File: src/rtl/ksa_engine.sv
// ksa_engine: RC4 key setup. Fills S[i]=i, then runs the key-scheduling
// pass over S through a single-port synchronous RAM and pulses done.
module ksa_engine #(
    parameter int unsigned KEY_BYTES = 3
) (
    input  logic                   clk,
    input  logic                   rst_n,
    input  logic                   start,
    input  logic [8*KEY_BYTES-1:0] secret_key,
    input  logic [7:0]             s_rddata,
    output logic [7:0]             s_addr,
    output logic [7:0]             s_wrdata,
    output logic                   s_wren,
    output logic                   busy,
    output logic                   done
);

    localparam int unsigned KEY_W  = 8 * KEY_BYTES;
    localparam int unsigned KIDX_W = (KEY_BYTES > 1) ? $clog2(KEY_BYTES) : 1;

    typedef enum logic [3:0] {
        IDLE,
        INIT_WR,
        KSA_RD_SI,
        KSA_STR_SI,
        KSA_RD_SJ,
        KSA_STR_SJ,
        KSA_WR_J,
        KSA_WR_I,
        DONE
    } state_t;

    state_t              state_q, state_d;
    logic [7:0]          i_q, i_d;
    logic [7:0]          j_q, j_d;
    logic [KIDX_W-1:0]   kidx_q, kidx_d;
    logic [7:0]          s_i_q, s_i_d;
    logic [7:0]          s_j_q, s_j_d;
    logic [KEY_W-1:0]    key_q, key_d;
    logic [7:0]          key_byte;

    logic [7:0]          addr_d;
    logic [7:0]          wrdata_d;
    logic                wren_d;
    logic                busy_d;
    logic                done_d;

    // Select the key byte addressed by kidx (byte 0 is the MSB of the key)
    always_comb begin
        key_byte = 8'h00;
        for (int k = 0; k < int'(KEY_BYTES); k++) begin
            if (kidx_q == KIDX_W'(k)) begin
                key_byte = key_q[8*(int'(KEY_BYTES)-k)-1 -: 8];
            end
        end
    end

    // Next-state and datapath update
    always_comb begin
        state_d = state_q;
        i_d     = i_q;
        j_d     = j_q;
        kidx_d  = kidx_q;
        s_i_d   = s_i_q;
        s_j_d   = s_j_q;
        key_d   = key_q;
        case (state_q)
            IDLE: begin
                if (start) begin
                    key_d   = secret_key;
                    i_d     = 8'h00;
                    state_d = INIT_WR;
                end
            end
            INIT_WR: begin
                if (i_q == 8'hFF) begin
                    i_d     = 8'h00;
                    j_d     = 8'h00;
                    kidx_d  = '0;
                    state_d = KSA_RD_SI;
                end else begin
                    i_d = i_q + 8'h01;
                end
            end
            KSA_RD_SI: state_d = KSA_STR_SI;
            KSA_STR_SI: begin
                s_i_d   = s_rddata;
                j_d     = j_q + s_rddata + key_byte;
                state_d = KSA_RD_SJ;
            end
            KSA_RD_SJ: state_d = KSA_STR_SJ;
            KSA_STR_SJ: begin
                s_j_d   = s_rddata;
                state_d = KSA_WR_J;
            end
            KSA_WR_J: state_d = KSA_WR_I;
            KSA_WR_I: begin
                if (i_q == 8'hFF) begin
                    state_d = DONE;
                end else begin
                    i_d     = i_q + 8'h01;
                    kidx_d  = (kidx_q == KIDX_W'(KEY_BYTES - 1)) ? '0 : kidx_q + KIDX_W'(1);
                    state_d = KSA_RD_SI;
                end
            end
            DONE:    state_d = IDLE;
            default: state_d = IDLE;
        endcase
    end

    // Output values for the coming cycle, decoded from next state/registers
    always_comb begin
        addr_d   = 8'h00;
        wrdata_d = 8'h00;
        wren_d   = 1'b0;
        busy_d   = (state_d != IDLE);
        done_d   = (state_d == DONE);
        case (state_d)
            INIT_WR: begin
                addr_d   = i_d;
                wrdata_d = i_d;
                wren_d   = 1'b1;
            end
            KSA_RD_SI, KSA_STR_SI: addr_d = i_d;
            KSA_RD_SJ, KSA_STR_SJ: addr_d = j_d;
            KSA_WR_J: begin
                addr_d   = j_d;
                wrdata_d = s_i_d;
                wren_d   = 1'b1;
            end
            KSA_WR_I: begin
                addr_d   = i_d;
                wrdata_d = s_j_d;
                wren_d   = 1'b1;
            end
            default: ;
        endcase
    end

    // State, datapath and registered outputs
    always_ff @(posedge clk or negedge rst_n) begin
        if (!rst_n) begin
            state_q  <= IDLE;
            i_q      <= 8'h00;
            j_q      <= 8'h00;
            kidx_q   <= '0;
            s_i_q    <= 8'h00;
            s_j_q    <= 8'h00;
            key_q    <= '0;
            s_addr   <= 8'h00;
            s_wrdata <= 8'h00;
            s_wren   <= 1'b0;
            busy     <= 1'b0;
            done     <= 1'b0;
        end else begin
            state_q  <= state_d;
            i_q      <= i_d;
            j_q      <= j_d;
            kidx_q   <= kidx_d;
            s_i_q    <= s_i_d;
            s_j_q    <= s_j_d;
            key_q    <= key_d;
            s_addr   <= addr_d;
            s_wrdata <= wrdata_d;
            s_wren   <= wren_d;
            busy     <= busy_d;
            done     <= done_d;
        end
    end

endmodule

File: config.mk
export PLATFORM = ihp-sg13g2
export DESIGN_NAME = ksa_engine
export DESIGN_NICKNAME = d
export VERILOG_FILES = /design/src/rtl/ksa_engine.sv
export SDC_FILE = /design/constraint.sdc
export NUM_CORES = 1
export LEC_CHECK = 0
export ABC_AREA = 0
export BUFFER_PORTS_ARGS = -buffer_cell sg13g2_buf_2
export CORE_MARGIN = 25
export CORE_UTILIZATION = 45
export CTS_BUF_LIST = sg13g2_buf_4
export DETAILED_ROUTE_END_ITERATION = 10
export GPL_ROUTABILITY_DRIVEN = 0
export GPL_TIMING_DRIVEN = 0
export PLACE_DENSITY = 0.68
export SYNTH_ARGS = -nofsm -noshare
export SYNTH_HDL_FRONTEND = slang
export SYNTH_SLANG_ARGS = --single-unit
File: constraint.sdc
create_clock -name clk -period 1.7 [get_ports clk]
set_input_delay 0.17 -clock clk [delete_from_list [all_inputs] [get_ports clk]]
set_output_delay 0.17 -clock clk [all_outputs]
set_load 0.01 [all_outputs]
==> metrics.yaml, run 1 <==
crit_start: "kidx_q[0]$_DFFE_PN0P_"
wl_metal3_mm: 6.83
r2r-start: "kidx_q[0]$_DFFE_PN0P_"
hold_path.class: "primary input to register"
ys_top_cells_by_count: "dfrbpq_1, o21ai_1, mux2_1"
grt.total_usage_pct: 6.31
reg2reg_depth: 11
fillCellCount: 943
vdd_ir_drop_max_mv: 4.90
drc: 0
worst_slew_pin_slew_ns: 0.400
power_leakage_nw: 530
wl_metal4_um: 322
dp_hpwl_mm: 11.9
grt_setup_unrepaired: "yes"
synth_ff_type: "dfrbpq_1"
fmax_mhz: 560
finalCriticalPeriod_ns: 1.79
relSlewSlack_pct: 84.1
via_count: 3522
initial_core_util_pct: 46.3
netlist.area_leader.share_pct: 50.4
clock_latency_ns: 0.28
viasPerCell: 6.18
wl_per_cell_um: 27.0
grt_max_degree: 17
dpl-instance-area_sq_um: 8440
min-delay-start: "secret_key[7]"
ctsRootBufferMaster: "buf_4"
synthTopCellsByArea: "dfrbpq_1, mux2_1, xnor2_1, o21ai_1, nand2_1"
rrSetupSlack_ns: -0.09
maxCapViolations: 0
synth_most_common_cell: "dfrbpq_1"
drtIter0Drc: 192
synth.ff_latch_count: 80
crit_path_end_kind: "register"
min_path_cells: 2
synth_cells: 437
failed_checks: "fanout limit, setup timing"
gr-total-overflow: 0
final_layout_size_suffix_gt1_share_pct: 19.5
power.total_mw: 4.39
synth_nets: 472
arrival_ns: 1.91
core_region_area_sq_um: 16800
yosysWarnings: 1
final_core_util_pct: 54.3
syn_area_sq_um: 7770
seq_area_frac_synth_pct: 50.4
worstSetupPathType: "register to register"
stdcell_area_sq_um: 9110
n_tap_cell: 0
clkTransAtPathRegs_ns: 0.05
antenna_cells: 0
cts-htree-levels: 4
drv_fanout: 1
num_rows: 34
required_ns: 1.83
die_w_um: 181
syn_to_final_growth_pct: 17.2
path_max_fanout: 6
io_buffers: 49
metal2_length_mm: 8.20
post-route-period-util_pct: 105
cts_tree: "built"
startpoint_type: "register"
synth.distinct_cells: 33
cts.sinks: 80
drt_first_pass_iters: 4
syn_avg_cell_area_sq_um: 17.8
worst_slack_ns: -0.0861
fp.dieH_um: 181
antenna_left: 0
antenna_found_initial: 0
fp.dieArea_sq_um: 32900
grt_pass1_wl_mm: 23.8
finalSetupViolations: 8
netlist.top_cell.by_area: "dfrbpq_1"
cts_buffers: 17
worst_clock_skew_ns: 0.00796
nNetsFinal: 607
power.density_nw_per_um2: 483
status: "finished with violations"
cts_max_path_buffers: 2
wl_mm: 15.4
maxSlewViolCount: 0
ios: 54
first_global_vias: 3533
hold_viol_final: 0
## worst max-delay path: stages (launching register included)
cell and delay [ns]:
dfrbpq_2 0.23, mux2_2 0.19, mux2_2 0.15, xnor2_1 0.21
buf_1 0.13, a21oi_2 0.06, o21ai_1 0.12, a221oi_1 0.11
buf_2 0.12, buf_1 0.08, xnor2_1 0.11, o21ai_1 0.14
## path summary, 6_finish.rpt
path | end
max in group asynchronous | key_q[13]$_DFFE_PN0P_
hold reg to reg | s_i_q[1]$_DFF_PN0_
setup / recovery | s_addr[4]$_DFF_PN0_
setup reg to reg | s_addr[4]$_DFF_PN0_
hold / removal | key_q[7]$_DFFE_PN0P_
min in group asynchronous | i_q[6]$_DFF_PN0_
## cell type report
| cell class | count | area (sq um) | share of cell area, % |
|---|---|---|---|
| Timing Repair Buffer | 120 | 1070 | 11.8 |
| Multi-Input combinational cell | 304 | 3450 | 37.9 |
| Sequential cell | 80 | 3920 | 43.1 |
| Inverter | 22 | 127 | 1.39 |
| Clock buffer | 17 | 247 | 2.71 |
| Buffer | 27 | 283 | 3.11 |
## cells by family after synthesis
logic type / Yosys count / synth area share [%]
AO/OA/AOI/OAI: 99 / 12.7
XOR/XNOR: 35 / 6.54
multiplexers: 46 / 10.8
AND/OR/NAND/NOR: 124 / 14.0
buffers and inverters: 53 / 5.56
flip-flops: 80 / 50.4
## flip-flops by register name, summed over array words and instances, names as in the netlist
signal    count
s_i_q         8
key_q        24
s_wrdata      8
i_q           8
s_wren        1
s_addr        8
s_j_q         8
kidx_q        2
j_q           8
state_q       3
done          1
busy          1
## through the flow
| stage | TNS [ns] | instances | hold slack [ns] | worst slack (ns) |
|---|---|---|---|---|
| CTS | -0.272 | 555 | 0.0593 | -0.0743 |
| finish | -0.508 | 570 | 0.0750 | -0.0861 |
| global route | -2.02 | 570 | 0.0378 | -0.285 |
| floorplan | 0 | 437 | 0.263 | 0.0121 |
| detailed placement | -9.08 | 517 | 0.279 | -0.495 |
| global placement | -1.97 | 486 | 0.273 | -0.264 |
## metal layers
layer / up-vias / global-route usage [%] / part of all wire [%]
Metal4: 6 / 0 / 2.1
Metal5: - / 0 / 0.19
Metal2: 1596 / 15.8 / 53
Metal3: 68 / 10.1 / 44
Metal1: 1852 / - / -
## cell usage in the layout (no fill, tap or decap), types with 3 or more instances in the layout
| master | n |
|---|---|
| mux2_2 | 4 |
| and2_1 | 5 |
| nor3_1 | 6 |
| nor2b_2 | 3 |
| a21o_1 | 4 |
| nand4_1 | 4 |
| and4_1 | 3 |
| nor2b_1 | 7 |
| a221oi_1 | 6 |
| nand2b_1 | 7 |
| dfrbpq_1 | 78 |
| buf_4 | 26 |
| buf_1 | 74 |
| nor2_1 | 24 |
| inv_1 | 20 |
| or2_1 | 4 |
| nand3_1 | 11 |
| nand2_1 | 36 |
| xnor2_1 | 31 |
| o21ai_1 | 45 |
| mux2_1 | 42 |
| nor2_2 | 4 |
| a22oi_1 | 23 |
| a21oi_1 | 20 |
| buf_8 | 5 |
| xor2_1 | 4 |
| buf_2 | 58 |
## what timing repair did
action                     in CTS  in global routing
setup endpoints to repair      37                 38
resized for setup              28                 12
hold endpoints to repair        0                  0
pin swaps                      21                 21
hold buffers                    0                  0
setup buffers                  23                 21
## report_power, final
group / internal [mW] / total, mW / switching [mW]
combinational: 0.393 / 0.834 / 0.441
sequential: 2.72 / 2.78 / 0.0586
clock: 0.364 / 0.779 / 0.415
total: 3.48 / 4.39 / 0.915
Note: power is estimated with default switching activity, not from simulation.
==> run 2: changes to the inputs <==
--- a/config.mk
+++ b/config.mk
@@ -13,5 +13,4 @@
 export DETAILED_ROUTE_END_ITERATION = 10
 export GPL_ROUTABILITY_DRIVEN = 0
-export GPL_TIMING_DRIVEN = 0
 export PLACE_DENSITY = 0.68
 export SYNTH_ARGS = -nofsm -noshare
==> constraint.sdc (replaced) <==
create_clock -name clk -period 1.7 [get_ports clk]
set_input_delay 0.425 -clock clk [delete_from_list [all_inputs] [get_ports clk]]
set_output_delay 0.425 -clock clk [all_outputs]
set_load 0.01 [all_outputs]
==> metrics.yaml, run 2 (same netlist as run 1, synthesis figures left out) <==
viasPerCell: 6.08  # was 6.18
cts_buffers: 17  # unchanged
cts.sinks: 80  # unchanged
core_region_area_sq_um: 16800  # unchanged
arrival_ns: 1.90  # was 1.91 ns
grt.total_usage_pct: 5.82  # was 6.31%
syn_to_final_growth_pct: 13.1  # was 17.2%
initial_core_util_pct: 46.3  # unchanged
relSlewSlack_pct: 86.3  # was 84.1%
critPathBufInv: 3  # unchanged
first_global_vias: 3419  # was 3533
wl_mm: 13.8  # was 15.4 mm
worst_slack_ns: -0.0477  # was -0.0861 ns
grt_setup_unrepaired: "yes"  # unchanged
power.total_mw: 4.32  # was 4.39 mW
stdcell_area_sq_um: 8790  # was 9110 sq um
failed_checks: "fanout limit, setup timing"  # unchanged
crit_start: "kidx_q[0]$_DFFE_PN0P_"  # unchanged
dpl-instance-area_sq_um: 8430  # was 8440 sq um
nNetsFinal: 588  # was 607
final_cell_mix: "dfrbpq_1, buf_1, buf_2"  # unchanged
cts_tree: "built"  # unchanged
cts-htree-levels: 4  # unchanged
grt_pass1_wl_mm: 22.0  # was 23.8 mm
vdd_ir_drop_max_mv: 5.63  # was 4.90 mV
power_leakage_nw: 545  # was 530 nW
antenna_found_initial: 0  # unchanged
hold_path.class: "register to register"  # was primary input to register
die_w_um: 181  # unchanged
antenna_cells: 0  # unchanged
worstSetupPathType: "register to register"  # unchanged
maxSlewViolCount: 0  # unchanged
power.density_nw_per_um2: 492  # was 483 nW/um^2
path_delay_family: "compound AO/OA/AOI/OAI gates"  # unchanged
crit_path_end_kind: "register"  # unchanged
hold_buffers: 0  # unchanged
worst_clock_skew_ns: 0.00759  # was 0.00796 ns
clock_latency_ns: 0.29  # was 0.28 ns
grt_max_degree: 17  # unchanged
finalCriticalPeriod_ns: 1.75  # was 1.79 ns
finalSetupViolations: 7  # was 8
fp.dieArea_sq_um: 32900  # unchanged
path_max_fanout: 4  # was 6
crit_path_cell_trace: "mux2_2, mux2_2, buf_1, buf_1, nor2_1, nand2b_1, a21oi_1, a221oi_1, buf_2, o21ai_1, xnor2_1, o21ai_1"  # was mux2_2, mux2_2, xnor2_1, buf_1, a21oi_2, o21ai_1, a221oi_1, buf_2, buf_1, xnor2_1, o21ai_1
crit_path_max_incr_delay_ns: 0.22  # was 0.23 ns
antenna_left: 0  # unchanged
layout_commonest_cell: "dfrbpq_1"  # unchanged
status: "finished with violations"  # unchanged
ios: 54  # unchanged
critPathSlowestCell: "dfrbpq_2"  # unchanged
regMostFlops: "key_q"  # unchanged
r2r-start: "kidx_q[0]$_DFFE_PN0P_"  # unchanged
num_rows: 34  # unchanged
drc: 0  # unchanged
n_tap_cell: 0  # unchanged
cts_max_path_buffers: 2  # unchanged
maxCapViolations: 0  # unchanged
startpoint_type: "register"  # unchanged
final_layout_size_suffix_gt1_share_pct: 17.2  # was 19.5%
largest_register_ffs: 24  # unchanged
min-delay-start: "s_j_q[6]$_DFF_PN0_"  # was secret_key[7]
worst_slew_pin_slew_ns: 0.344  # was 0.400 ns
post-route-period-util_pct: 103  # was 105%
clkTransAtPathRegs_ns: 0.05  # about the same
gr-total-overflow: 0  # unchanged
fp.dieH_um: 181  # unchanged
fmax_mhz: 572  # was 560 MHz
fillCellCount: 943  # unchanged
hold_viol_final: 0  # unchanged
drv_fanout: 1  # unchanged
wl_per_cell_um: 25.1  # was 27.0 um
io_buffers: 53  # was 49
via_count: 3349  # was 3522
dp_hpwl_mm: 11.1  # was 11.9 mm
drtIter0Drc: 177  # was 192
drt_first_pass_iters: 4  # unchanged
ctsRootBufferMaster: "buf_4"  # unchanged
required_ns: 1.85  # was 1.83 ns
[run 2: cell types whose count changed in the layout (fill, tap and decap cells not counted), moves of 2 or more]
cell / before / now
buf_1: 74 / 65
buf_2: 58 / 61
buf_4: 26 / 17
buf_8: 5 / 2
nor2_1: 24 / 26
nor2_2: 4 / 2
nor2b_1: 7 / 9
nor2b_2: 3 / 1
[run 2: area by class of cell]
class,count,area (sq um),area share [%]
clock buffers,17,247,2.81
multi-input cells,304,3430,39.0
inverters,22,122,1.38
repair buffers,128,1070,12.2
flip-flops and latches,80,3920,44.6
[run 2: worst min-delay path, cell delays in order (launching register included)]
cell and delay (ns):
dfrbpq_1 0.18, nand2_1 0.04, o21ai_1 0.04
[run 2: through the flow]
stage	hold slack, ns	cells	utilization (%)	TNS, ns	setup slack (ns)
after global placement	0.274	522	50.3	-0.143	-0.0258
final	0.288	551	52.4	-0.186	-0.0477
after floorplan	0.263	437	-	-0.0451	-0.0226
after global routing	0.295	551	52.4	-1.09	-0.155
after detailed placement	0.277	522	50.3	-0.425	-0.0844
after CTS	0.289	544	52.0	-0.0306	-0.0195
[run 2: per-layer routing]
layer   up-vias  wire (um)  track usage [%]
Metal1     1809          -                -
Metal2     1453       7020             14.1
Metal3       87       6390             9.64
Metal4        0        406                0
Metal5        -          0                0
[run 2: path summary, 6_finish.rpt]
kind,endpoint,slack [ns],depth (start not counted)
setup / recovery,j_q[6]$_DFF_PN0_,-0.05,12
hold / removal,s_j_q[6]$_DFF_PN0_,0.29,2
setup reg to reg,j_q[6]$_DFF_PN0_,-0.05,12
hold reg to reg,s_j_q[6]$_DFF_PN0_,0.29,2
max in group asynchronous,state_q[1]$_DFF_PN0_,0.79,3
min in group asynchronous,s_addr[7]$_DFF_PN0_,0.37,1
[run 2: power by group]
| part | switching (mW) | total [mW] | internal (mW) |
|---|---|---|---|
| logic | 0.405 | 0.767 | 0.362 |
| clock network | 0.391 | 0.755 | 0.363 |
| registers | 0.0764 | 2.80 | 2.73 |
| total | 0.872 | 4.32 | 3.45 |
[run 2: what timing repair did]
| action | 4_1_cts | 5_1_grt |
|---|---|---|
| pin swaps | 7 | 9 |
| setup buffers | 5 | 7 |
| endpoints found under the hold margin | 0 | 0 |
| endpoints found under the setup margin | 7 | 9 |
| gates resized for setup | 3 | 4 |
